<file path="src/rtl/sample_buffer_drain.sv">
`timescale 1ns/1ps
`default_nettype none
// ============================================================================
// Module   : sample_buffer_drain
// Purpose  : Walks the sample buffer entry by entry and serialises each
//            trace word plus its three expired-bit vectors onto a 32-bit
//            valid/ready stream, then commands a tracker clear.
// Revision : 1.0 - initial release
// ============================================================================
module sample_buffer_drain #(
    parameter int N_LINES    = 128,
    parameter int BW_BUFFER  = 12,
    parameter int RD_LATENCY = 1
) (
    input  logic                 clock_i,
    input  logic                 reset_i,
    input  logic                 start_i,
    input  logic [31:0]          count_i,
    output logic [BW_BUFFER-1:0] buf_addr_o,
    input  logic [127:0]         trace_i,
    input  logic [N_LINES-1:0]   expired_bits_0_i,
    input  logic [N_LINES-1:0]   expired_bits_1_i,
    input  logic [N_LINES-1:0]   expired_bits_2_i,
    output logic [31:0]          word_o,
    output logic                 word_valid_o,
    input  logic                 word_ready_i,
    output logic                 busy_o,
    output logic                 clear_o,
    output logic                 done_o
);

    localparam int c_WORDS = 4 + 3 * N_LINES / 32;
    localparam int c_SR_W  = 128 + 3 * N_LINES;
    localparam int c_WC_W  = $clog2(c_WORDS);

    localparam logic [c_WC_W-1:0] c_WORD_LAST = c_WC_W'(c_WORDS - 1);
    localparam logic [1:0]        c_WAIT_LAST = 2'(RD_LATENCY - 1);
    localparam logic [31:0]       c_DEPTH     = 32'd1 << BW_BUFFER;

    localparam logic [2:0] c_IDLE  = 3'd0;
    localparam logic [2:0] c_ADDR  = 3'd1;
    localparam logic [2:0] c_WAIT  = 3'd2;
    localparam logic [2:0] c_SEND  = 3'd3;
    localparam logic [2:0] c_NEXT  = 3'd4;
    localparam logic [2:0] c_CLEAR = 3'd5;

    logic [2:0]           state_q,    state_d;
    logic [BW_BUFFER:0]   idx_q,      idx_d;
    logic [BW_BUFFER:0]   n_q,        n_d;
    logic [BW_BUFFER-1:0] addr_q,     addr_d;
    logic [1:0]           wait_q,     wait_d;
    logic [c_WC_W-1:0]    wcnt_q,     wcnt_d;
    logic [c_SR_W-1:0]    sr_q,       sr_d;
    logic                 valid_q,    valid_d;
    logic                 busy_q,     busy_d;
    logic                 clear_q,    clear_d;
    logic                 done_q,     done_d;

    logic [BW_BUFFER:0]   w_n_start;
    logic [BW_BUFFER:0]   w_idx_inc;

    // Index is one bit wider than the address so a full buffer terminates.
    assign w_n_start = (count_i > c_DEPTH) ? c_DEPTH[BW_BUFFER:0] : count_i[BW_BUFFER:0];
    assign w_idx_inc = idx_q + 1'b1;

    always_comb begin
        state_d = state_q;
        idx_d   = idx_q;
        n_d     = n_q;
        addr_d  = addr_q;
        wait_d  = wait_q;
        wcnt_d  = wcnt_q;
        sr_d    = sr_q;
        valid_d = valid_q;
        busy_d  = busy_q;
        clear_d = 1'b0;
        done_d  = 1'b0;

        case (state_q)
            c_IDLE: begin
                if (start_i) begin
                    n_d     = w_n_start;
                    idx_d   = '0;
                    addr_d  = '0;
                    busy_d  = 1'b1;
                    state_d = (w_n_start != '0) ? c_ADDR : c_CLEAR;
                end
            end
            c_ADDR: begin
                wait_d  = '0;
                state_d = c_WAIT;
            end
            c_WAIT: begin
                if (wait_q == c_WAIT_LAST) begin
                    sr_d    = {expired_bits_2_i, expired_bits_1_i, expired_bits_0_i, trace_i};
                    wcnt_d  = '0;
                    valid_d = 1'b1;
                    state_d = c_SEND;
                end else begin
                    wait_d = wait_q + 1'b1;
                end
            end
            c_SEND: begin
                if (word_ready_i) begin
                    sr_d = sr_q >> 32;
                    if (wcnt_q == c_WORD_LAST) begin
                        valid_d = 1'b0;
                        state_d = c_NEXT;
                    end else begin
                        wcnt_d = wcnt_q + 1'b1;
                    end
                end
            end
            c_NEXT: begin
                idx_d = w_idx_inc;
                if (w_idx_inc == n_q) begin
                    state_d = c_CLEAR;
                end else begin
                    addr_d  = w_idx_inc[BW_BUFFER-1:0];
                    state_d = c_ADDR;
                end
            end
            c_CLEAR: begin
                clear_d = 1'b1;
                done_d  = 1'b1;
                busy_d  = 1'b0;
                state_d = c_IDLE;
            end
            default: begin
                state_d = c_IDLE;
            end
        endcase
    end

    always_ff @(posedge clock_i) begin
        if (reset_i) begin
            state_q <= c_IDLE;
            idx_q   <= '0;
            n_q     <= '0;
            addr_q  <= '0;
            wait_q  <= '0;
            wcnt_q  <= '0;
            sr_q    <= '0;
            valid_q <= 1'b0;
            busy_q  <= 1'b0;
            clear_q <= 1'b0;
            done_q  <= 1'b0;
        end else begin
            state_q <= state_d;
            idx_q   <= idx_d;
            n_q     <= n_d;
            addr_q  <= addr_d;
            wait_q  <= wait_d;
            wcnt_q  <= wcnt_d;
            sr_q    <= sr_d;
            valid_q <= valid_d;
            busy_q  <= busy_d;
            clear_q <= clear_d;
            done_q  <= done_d;
        end
    end

    assign buf_addr_o   = addr_q;
    assign word_o       = sr_q[31:0];
    assign word_valid_o = valid_q;
    assign busy_o       = busy_q;
    assign clear_o      = clear_q;
    assign done_o       = done_q;

endmodule
`default_nettype wire

</file>
<file path="config.mk">
export PLATFORM = ihp-sg13g2
export DESIGN_NAME = sample_buffer_drain
export DESIGN_NICKNAME = d
export VERILOG_FILES = /design/src/rtl/sample_buffer_drain.sv
export SDC_FILE = /design/constraint.sdc
export NUM_CORES = 1
export LEC_CHECK = 0
export BUFFER_PORTS_ARGS = -buffer_cell sg13g2_buf_2
export CORE_ASPECT_RATIO = 1.75
export CORE_UTILIZATION = 60
export CTS_CLUSTER_DIAMETER = 50
export DETAILED_ROUTE_END_ITERATION = 10
export PLACE_DENSITY_LB_ADDON = 0.05
export SYNTH_ARGS = -nofsm -noshare
export SYNTH_HDL_FRONTEND = slang
export SYNTH_SLANG_ARGS = --single-unit
</file>
<file path="constraint.sdc">
create_clock -name clock_i -period 4.1 [get_ports clock_i]
set_clock_uncertainty 0.05 [all_clocks]
set_input_delay 0.41 -clock clock_i [delete_from_list [all_inputs] [get_ports clock_i]]
set_output_delay 0.41 -clock clock_i [all_outputs]
set_load 0.01 [all_outputs]
</file>
Yosys cells after proc, flatten, opt, wreduce, memory -nomap -nowiden --
Cells that the tools add are included.
Word-level totals: word-level logic and storage cells 73, bits in registers 562, output and inout bits 48, bits of input ports 548
Operators by class: reduce and logical (&&, ||, !) cells 16, equal/unequal tests 14, mux-type cells 29, add/subtract/negate cells 3, $lt $le $gt $ge 1
Operator list (count):
- $mux W512 | 2
- $pmux W512 S2 | 1
- $gt A32 B13 Y1 const B | 1
- $mux W13 | 2
- $pmux W13 S2 | 1
- $mux W12 | 2
- $pmux W12 S2 | 1
- $mux W3 | 6
- $pmux W3 S5 | 1
- $ne A2 B2 Y1 const B | 7
- $add A13 B1 Y13 const B | 1
- $eq A13 B13 Y1 | 1
- $reduce_bool A13 Y1 | 1
- $mux W4 | 3
- $reduce_and A4 Y1 | 3
- $pmux W4 S2 | 1
- $reduce_and A2 Y1 | 4
- $reduce_bool A2 Y1 | 4
- $eq A3 B2 Y1 const B | 2
- $eq A3 B3 Y1 const B | 2
- $reduce_and A3 Y1 | 2
- $mux W1 | 5
- $add A4 B1 Y4 const B | 1
- $eq A4 B4 Y1 const B | 1
- other kinds (7) | 8

Longest topological paths before layout --
Gate-level depths: netlist of the first run.
word-level depth 6, depth in mapped cells 13, gate-level depth less buffers 7

Least setup slack after synthesis of the first run --
OpenSTA, ideal clock, no wires.
path kind register to register, from reg idx_q[6], to reg addr_q[1] (netlist: buf_addr_o[1]), clock period less this slack 1.748 ns, data required time 3.928 ns, arrival time 1.576 ns, stages on the path, launching flop included 12, setup slack 2.352 ns, path buffers 4, setup time 0.122 ns, cells stage by stage dfrbpq_1 > buf_16 > and4_1 > buf_8 > and4_1 > mux2_1 > a221oi_1 > and3_2 > a21o_2 > buf_8 > buf_16 > mux2_1
Between the ends: word-level cells in the longest chain between the ends 4
RTL lines:
- from (decl) | line 48 | logic [BW_BUFFER:0] idx_q, idx_d;
- from (signal assigned) | line 150 | idx_q <= idx_d;
- $add A13 B1 Y13 | line 64 | assign w_idx_inc = idx_q + 1'b1;
- $eq A13 B13 Y1 | line 116 | if (w_idx_inc == n_q) begin
- $ne A2 B2 Y1 (no line)
- $reduce_and A3 Y1 (no line)
- to (signal assigned) | line 152 | addr_q <= addr_d;
- to (decl) | line 50 | logic [BW_BUFFER-1:0] addr_q, addr_d;
No other way between the ends. A chain may end at the register's enable or synchronous reset.

Final worst setup path of the first run --
from reg state_q[1], to reg sr_q[187]
Between the ends: word-level cells in the longest chain between the ends 3, elaborated cells on any way between the ends 7, those cells by class eq/ne (4); mux (1); reduce/logical (2)
RTL lines:
- from (decl) | line 47 | logic [2:0] state_q, state_d;
- from (signal assigned) | line 137 | state_q <= c_IDLE;
- from (signal assigned) | line 149 | state_q <= state_d;
- $eq A3 B2 Y1 | line 79 | case (state_q)
- $ne A2 B2 Y1 (no line) / $reduce_bool A2 Y1 (equally long branches)
- $reduce_and A3 Y1 (no line)
- to (signal assigned) | line 155 | sr_q <= sr_d;
- to (decl) | line 53 | logic [c_SR_W-1:0] sr_q, sr_d;
Parallel ways exist; a longest one is shown, timed or not.

==> flow_metrics.env, run 1 <==
export IMPL_grt_overflow=0
export IMPL_portBuffers=595
export IMPL_first_pass_iters=5
export IMPL_crit_path_end_kind="flip-flop"
export IMPL_setup_viol=0
export IMPL_n_fill_cell=4051
export IMPL_vias_per_cell=5.64
export IMPL_finalHoldViolations=0
export IMPL_drt_iter0_drc=1576
export IMPL_grt_setup_unrepaired="false"
export IMPL_slew_viol_final=0
export IMPL_whs_ns=0.218
export IMPL_leakage_nw=1710
export IMPL_ir_drop_uv=7910
export IMPL_cts_setup_buffers=0
export IMPL_period_needed_ns=2.43
export IMPL_ys_ff_latch=562
export IMPL_violations="fanout limit"
export IMPL_drv_cap=0
export IMPL_nets=5008
export IMPL_worstPathRequired_ns=4.24
export IMPL_path_max_fanout=8
export IMPL_power_per_cell_area_mw_per_mm2=250
export IMPL_slew_headroom=0.761
export IMPL_final_area_mm2=0.0677
export IMPL_die_area_mm2=0.113
export IMPL_gp_congestion=0.604
export IMPL_status="complete, but fails checks"
export IMPL_fp_coreArea_mm2=0.0889
export IMPL_ys_warnings_count=1
export IMPL_clock_sinks=562
export IMPL_fin_cells=4469
export IMPL_first_global_vias=25500
export IMPL_rows=104
export IMPL_drive_gt1_frac=0.158
export IMPL_hold_class="in2reg"
export IMPL_netlist_instances=3174
export IMPL_postLayoutCoreUtil=0.762
export IMPL_worstSetupPathType="reg2reg"
export IMPL_grt_pass1_wl_um=187000
export IMPL_grt_max_degree=17
export IMPL_synth_top_area_share=0.510
export IMPL_cts_resized=0
export IMPL_dpl_cell_area_mm2=0.0633
export IMPL_cts_tree="done"
export IMPL_synth_area_leaders="dfrbpq_1 (51%), mux2_1 (17%), nor2_1 (14%)"
export IMPL_synth_seq_area_share=0.510
export IMPL_io_pins=596
export IMPL_crit_arrival_ns=2.57
export IMPL_synth_cell_types=36
export IMPL_ctsHoldBuffers=0
export IMPL_clockBufferDepth=3
export IMPL_tightest_slew_ns=0.600
export IMPL_diodes=0
export IMPL_clock_fmax_mhz=411
export IMPL_cts_htree_levels=4
export IMPL_insertion_delay_ns=0.33
export IMPL_antenna_found_initial=0
export IMPL_drv_fanout=1
export IMPL_synth_area_per_cell_um2=17.0
export IMPL_area_delta_synth_final_pct=25.5
export IMPL_drc=0
export IMPL_chipHeight_um=432
export IMPL_wl_um=128000
export IMPL_dp_hpwl_um=104000
export IMPL_crit_path_start_kind="flip-flop"
export IMPL_yosys_area_top_type="dfrbpq_1"
export IMPL_fp_dieW_um=262
export IMPL_cts_root_buffer="buf_16"
export IMPL_nWellTaps=0
export IMPL_clk_pin_slew_ns=0.03
export IMPL_fin_setup_tns_ns=0
export IMPL_grt_use_total=0.145
export IMPL_syn_area_mm2=0.0540
export IMPL_postRouteAntennaNets=0
export IMPL_wl_per_cell_um=28.6
export IMPL_routed_via_count=25200
export IMPL_cts_made_buffers=88
export IMPL_period_share=0.593
export IMPL_dp_cells=4370
export IMPL_start_util=0.607
[power breakdown]
part	internal [mW]	switching [mW]
logic	1.20	1.45
registers	8.74	0.389
clock network	3.47	1.71
[per-layer routing]
metal / GRT usage / up-vias / wire length (µm)
Metal3: 0.216 / 632 / 54500
Metal4: 0.00596 / 8 / 5120
Metal5: 0 / - / 91
Metal1: - / 13100 / -
Metal2: 0.372 / 11500 / 67900
[worst paths after layout]
check / startpoint / to / slack (ns) / cells after the start
setup reg to reg: state_q[1] / sr_q[187] / 1.67 / 10
setup / recovery: state_q[1] / sr_q[187] / 1.67 / 10
hold / removal: expired_bits_2_i[127] / sr_q[511] / 0.22 / 3
hold reg to reg: sr_q[30] / sr_q[30] / 0.26 / 2
[area by class of cell]
cell class	count	area, µm²	area share
Tie cell	562	4080	0.0602
Sequential cell	562	27500	0.406
Clock inverter	1	5.44	0.0000803
Inverter	11	59.9	0.000884
Multi-Input combinational cell	2277	23600	0.348
Timing Repair Buffer	958	8040	0.119
Clock buffer	98	4450	0.0656
[metrics by stage]
stage | setup slack [ns] | power [mW]
after CTS | 1.66 | 16.9
after detailed placement | 1.64 | 11.8
after floorplan | 2.35 | 10.9
final | 1.67 | 17.0
after global placement | 1.75 | 11.7
after global routing | 1.48 | 17.5
[state kept, by name, summed over array words and instances (netlist names)]
register      cells
sr_q            512
idx_q            13
n_q              13
buf_addr_o       12
wcnt_q            4
state_q           3
wait_q            2
busy_o            1
done_o            1
word_valid_o      1
[placed cells by master (no fill, tap or decap)]
master    netlist  layout
a21o_2          1       1
buf_16          3      98
nor2_2          1       1
a21o_1          7       7
o21ai_1        21      21
buf_2          76     599
nand2_1        14      14
and2_1          8       8
nand2_2         1       1
or2_1           6       6
nor2b_1        24      24
nor3_2          2       2
a221oi_1        3       3
xnor2_1        13      13
nand4_1        12      12
nand2b_1        8       8
xor2_1          5       5
or3_1           1       1
nand3_1         7       7
and3_2          2       2
mux2_1        495     495
nor4_2          1       1
and4_1          4       4
and3_1          2       2
a22oi_1        56      56
nor2_1       1047    1047
dfrbpq_1      562     562
nand3b_1        1       1
nor4_1         13      13
a21oi_1        29      29
buf_1         228     359
inv_1          11      12
nor3_1        493     493
tiehi           1     562
[critical path, cell delays in order, from the launching register on]
cell and delay (ns):
dfrbpq_1 0.23, nor2b_1 0.29, nand2_1 0.43, buf_1 0.25, buf_1 0.20, buf_1 0.16, buf_1 0.20, buf_1 0.19
mux2_1 0.16, nor2_1 0.03, nor3_1 0.11
[logic make-up after synthesis]
logic type                synth area share
xor gates and xnor gates           0.00484
other                             0.000134
and+or+nand+nor                      0.243
buffers and inverters               0.0530
DFF                                  0.510
AOI/OAI and AO/OA                   0.0224
muxes                                0.166
[cells in the mapped netlist (all sizes together)]
master	count
nor2b	24
and4	4
dfrbpq	562
mux2	495
and2	8
a22oi	56
nand3	7
nand2	15
a21oi	29
xnor2	13
a21o	8
nand4	12
or2	6
buf	323
inv	11
nand3b	1
or3	1
nor4	14
nand2b	8
o21ai	21
nor3	495
xor2	5
and3	4
nor2	1048
a221oi	3
tiehi	1
(Power assumes the default switching activity.)
==> run 2: changes to the inputs <==
CORE_UTILIZATION = 51   (was 60)
clock period = 2 ns   (was 4.1 ns; I/O delays follow)
==> flow_metrics.env, run 2 (synthesized netlist as in run 1, its figures left out) <==
export IMPL_status="complete, but fails checks"
export IMPL_violations="fanout limit"
export IMPL_start_util=0.515
export IMPL_wl_per_cell_um=28.2
export IMPL_grt_max_degree=17
export IMPL_slew_viol_final=0
export IMPL_diodes=0
export IMPL_worstPathRequired_ns=2.15
export IMPL_rows=113
export IMPL_fin_setup_tns_ns=0
export IMPL_io_pins=596
export IMPL_period_share=0.900
export IMPL_grt_overflow=0
export IMPL_postLayoutCoreUtil=0.662
export IMPL_dp_hpwl_um=107000
export IMPL_period_needed_ns=1.80
export IMPL_drv_fanout=1
export IMPL_dp_slack_ns=0.220
export IMPL_fp_coreArea_mm2=0.105
export IMPL_n_fill_cell=5307
export IMPL_grt_pass1_wl_um=191000
export IMPL_drc=0
export IMPL_nets=5116
export IMPL_cts_root_buffer="buf_16"
export IMPL_cts_tree="done"
export IMPL_largest_register_ffs=512
export IMPL_regMostFlops="sr_q"
export IMPL_postRouteAntennaNets=0
export IMPL_final_common_cell="nor2_1"
export IMPL_chipHeight_um=465
export IMPL_power_per_cell_area_mw_per_mm2=506
export IMPL_path_max_fanout=8
export IMPL_ir_drop_uv=10100
export IMPL_gp_congestion=0.592
export IMPL_drt_iter0_drc=1343
export IMPL_multi_input_area_mm2=0.0236
export IMPL_ff_latch_area_mm2=0.0275
export IMPL_holdCritStartpoint="expired_bits_2_i[17]"
export IMPL_die_area_mm2=0.131
export IMPL_tightest_slew_ns=0.485
export IMPL_area_delta_synth_final_pct=28.4
export IMPL_finalWorstSetupSlack_ns=0.200
export IMPL_portBuffers=595
export IMPL_r2r_start="idx_q[0]"
export IMPL_antenna_found_initial=0
export IMPL_clk_pin_slew_ns=0.03
export IMPL_worstSetupPathType="reg2reg"
export IMPL_crit_path_start_kind="flip-flop"
export IMPL_insertion_delay_ns=0.33
export IMPL_fp_dieW_um=281
export IMPL_leakage_nw=2610
export IMPL_wl_um=129000
export IMPL_first_global_vias=26000
export IMPL_routed_via_count=24800
export IMPL_grt_use_total=0.127
export IMPL_hold_class="in2reg"
export IMPL_cts_htree_levels=4
export IMPL_grt_setup_unrepaired="false"
export IMPL_crit_path_end_kind="flip-flop"
export IMPL_clock_fmax_mhz=555
export IMPL_finalHoldViolations=0
export IMPL_layout_common_cells="nor2_1 (1047), buf_2 (632), dfrbpq_1 (562), tiehi (562), mux2_1 (495)"
export IMPL_drive_gt1_frac=0.166
export IMPL_crit_arrival_ns=1.95
export IMPL_cts_setup_buffers=0
export IMPL_clockBufferDepth=3
export IMPL_clock_sinks=562
export IMPL_vias_per_cell=5.41
export IMPL_slew_headroom=0.807
export IMPL_drv_cap=0
export IMPL_nWellTaps=0
export IMPL_reg_top3="sr_q x512, idx_q x13, n_q x13"
export IMPL_setup_viol=0
export IMPL_cts_made_buffers=92
export IMPL_crit_start="idx_q[0]"
export IMPL_first_pass_iters=5
-- run 2: cell count changes in the layout (fill, tap and decap cells not counted), sizes merged --
| cell | previous run | this run |
|---|---|---|
| buf | 1056 | 1117 |
| inv | 12 | 26 |
| dlygate4sd3 | 0 | 45 |
-- run 2: routing by layer --
| metal | GRT usage | wire length, µm | up-vias |
|---|---|---|---|
| Metal5 | 0 | 9 | - |
| Metal4 | 0.00315 | 4070 | 4 |
| Metal3 | 0.195 | 55800 | 444 |
| Metal2 | 0.326 | 69600 | 11000 |
| Metal1 | - | - | 13400 |
-- run 2: worst max-delay path, stage by stage (launching register included) --
cell and delay (ns):
dfrbpq_1 0.18, buf_1 0.13, nand3_1 0.07, buf_1 0.19
nor4_1 0.09, nor4_1 0.17, nand4_1 0.15, nor4_2 0.17
a21o_2 0.21, buf_8 0.11, mux2_1 0.16
-- run 2: timing repair --
action / 4_1_cts / 5_1_grt
hold buffers: 45 / 0
hold endpoints to repair: 45 / 0
resized for setup: 0 / 0
-- run 2: per-stage QoR --
stage          hold slack (ns)  instance area, µm²  std cells  total power [mW]
6_report                 0.109               69400       4589              35.1
5_1_grt                 0.0353               69400       4589              36.4
4_1_cts                 0.0385               69400       4589              35.2
3_5_place_dp             0.242               64000       4429              24.3
3_3_place_gp             0.242               64000       4429              24.2
2_1_floorplan            0.227               58100       3735              22.3
-- run 2: area by class of cell --
type,count,area share
Inverter,11,0.000863
Multi-Input combinational cell,2277,0.340
Tie cell,562,0.0588
Sequential cell,562,0.397
Clock buffer,100,0.0648
Clock inverter,15,0.00147
Timing Repair Buffer,1062,0.137
-- run 2: power by group --
part           switching (mW)  internal [mW]
clock                    3.57           7.22
combinational            2.99           2.64
sequential              0.743           17.9
total                    7.31           27.8
-- run 2: worst paths after layout --
check                        to  cells after the start  slack, ns
hold / removal        sr_q[401]                      4       0.11
setup / recovery  buf_addr_o[8]                     10       0.20
hold reg to reg       wcnt_q[3]                      2       0.25
setup reg to reg  buf_addr_o[8]                     10       0.20
==> run 3: changes to the inputs <==
CORE_MARGIN = 30   (was not set)
==> flow_metrics.env, run 3 (synthesized netlist as in run 1, its figures left out) <==
export IMPL_status="complete, but fails checks"
export IMPL_violations="fanout limit"
export IMPL_chipHeight_um=490
export IMPL_path_max_fanout=8
export IMPL_start_util=0.515
export IMPL_hold_class="in2reg"
export IMPL_slew_viol_final=0
export IMPL_wl_um=139000
export IMPL_multi_input_area_mm2=0.0236
export IMPL_wl_per_cell_um=30.1
export IMPL_grt_pass1_wl_um=200000
export IMPL_crit_slowest_cell="dfrbpq_1"
export IMPL_finalWorstSetupSlack_ns=0.122
export IMPL_path_cells="and4_1 -> nand4_1 -> buf_1 -> or2_1 -> a21oi_1 -> and3_2 -> a21o_2 -> buf_1 -> mux2_1"
export IMPL_tightest_slew_ns=0.468
export IMPL_grt_overflow=0
export IMPL_fin_cells=4614
export IMPL_slew_headroom=0.813
export IMPL_nWellTaps=0
export IMPL_period_needed_ns=1.88
export IMPL_regMostFlops="sr_q"
export IMPL_reg_top3="sr_q x512, idx_q x13, n_q x13"
export IMPL_drive_gt1_frac=0.169
export IMPL_worstPathRequired_ns=2.16
export IMPL_rows=113
export IMPL_slowest_delay_ns=0.26
export IMPL_leakage_nw=2600
export IMPL_grt_use_total=0.118
export IMPL_cts_htree_levels=4
export IMPL_crit_arrival_ns=2.04
export IMPL_routed_via_count=25300
export IMPL_cts_setup_buffers=0
export IMPL_largest_register_ffs=512
export IMPL_final_common_cell="nor2_1"
export IMPL_insertion_delay_ns=0.33
export IMPL_wl_metal3_um=60100
export IMPL_crit_path_end_kind="flip-flop"
export IMPL_io_pins=596
export IMPL_worstSetupPathType="reg2reg"
export IMPL_crit_path_start_kind="flip-flop"
export IMPL_clockBufferDepth=3
export IMPL_clock_fmax_mhz=533
export IMPL_cp_common_cell="buf_1"
export IMPL_period_share=0.939
export IMPL_drc=0
export IMPL_nets=5136
export IMPL_wl_metal4_um=3930
export IMPL_drt_iter0_drc=1346
export IMPL_final_area_mm2=0.0697
export IMPL_clock_sinks=562
export IMPL_setup_viol=0
export IMPL_ir_drop_uv=9350
export IMPL_cts_made_buffers=95
export IMPL_grt_setup_unrepaired="false"
export IMPL_first_pass_iters=5
export IMPL_metal2_length_um=74900
export IMPL_postLayoutCoreUtil=0.665
export IMPL_drv_fanout=1
export IMPL_vias_per_cell=5.49
export IMPL_portBuffers=595
export IMPL_power_per_cell_area_mw_per_mm2=509
export IMPL_finalHoldViolations=0
export IMPL_area_delta_synth_final_pct=29.1
export IMPL_dpl_cell_area_mm2=0.0642
export IMPL_layout_common_cells="nor2_1 (1047), buf_2 (641), dfrbpq_1 (562), tiehi (562), mux2_1 (495)"
export IMPL_diodes=0
export IMPL_fp_dieW_um=306
export IMPL_grt_max_degree=17
export IMPL_dp_hpwl_um=116000
export IMPL_fin_setup_tns_ns=0
export IMPL_cts_root_buffer="buf_16"
export IMPL_first_global_vias=26200
export IMPL_n_fill_cell=5297
export IMPL_ff_latch_area_mm2=0.0275
export IMPL_clk_pin_slew_ns=0.02
export IMPL_drv_cap=0
export IMPL_fp_coreArea_mm2=0.105
export IMPL_die_area_mm2=0.150
export IMPL_antenna_found_initial=0
export IMPL_cts_tree="done"
export IMPL_gp_congestion=0.598
export IMPL_postRouteAntennaNets=0
export IMPL_dp_cells=4446
export IMPL_dp_slack_ns=0.149
==> run 3: what timing repair did <==
action,in CTS,in global routing
setup endpoints to repair,0,0
hold buffers,45,0
resized for setup,0,0
hold endpoints to repair,45,0
==> run 3: final timing paths <==
kind,slack [ns],endpoint,cells past startpoint,startpoint
worst max-delay path,0.12,buf_addr_o[10],9,idx_q[3]
worst min-delay path,0.11,sr_q[322],4,expired_bits_1_i[66]
worst max register to register,0.12,buf_addr_o[10],9,idx_q[3]
worst min register to register,0.25,wcnt_q[3],2,wcnt_q[3]
==> run 3: cell type report <==
| type | count | share of cell area |
|---|---|---|
| sequential | 562 | 0.395 |
| multi-input combinational | 2277 | 0.338 |
| timing repair buffer | 1079 | 0.139 |
| clock buffer | 102 | 0.0661 |
| tie | 562 | 0.0585 |
| clock inverter | 21 | 0.00206 |
| inverter | 11 | 0.000859 |
==> run 3: metrics by stage <==
step	power, mW	hold WS, ns
CTS	35.5	0.0287
detailed placement	24.4	0.251
floorplan	22.3	0.227
global placement	24.3	0.246
finish	35.5	0.105
global route	36.8	0.0294
==> run 3: layer usage <==
metal,vias up,GRT usage,part of all wire
Metal2,11500,0.300,0.54
Metal3,428,0.184,0.43
Metal1,13400,-,-
Metal5,-,0,0.00012
Metal4,2,0.00155,0.028
==> run 3: critical path: cells and delay by family, from the launching register on <==
| kind | cells | cell delay (ns) |
|---|---|---|
| and+or+nand+nor | 4 | 0.75 |
| muxes | 1 | 0.19 |
| DFF | 1 | 0.26 |
| buffers and inverters | 2 | 0.29 |
| AOI/OAI and AO/OA | 2 | 0.21 |
==> run 3: power breakdown <==
group / internal (mW) / switching, mW / total (mW)
Clock: 7.41 / 3.67 / 11.1
Sequential: 17.9 / 0.750 / 18.7
Combinational: 2.69 / 3.04 / 5.73
Total: 28.0 / 7.46 / 35.5
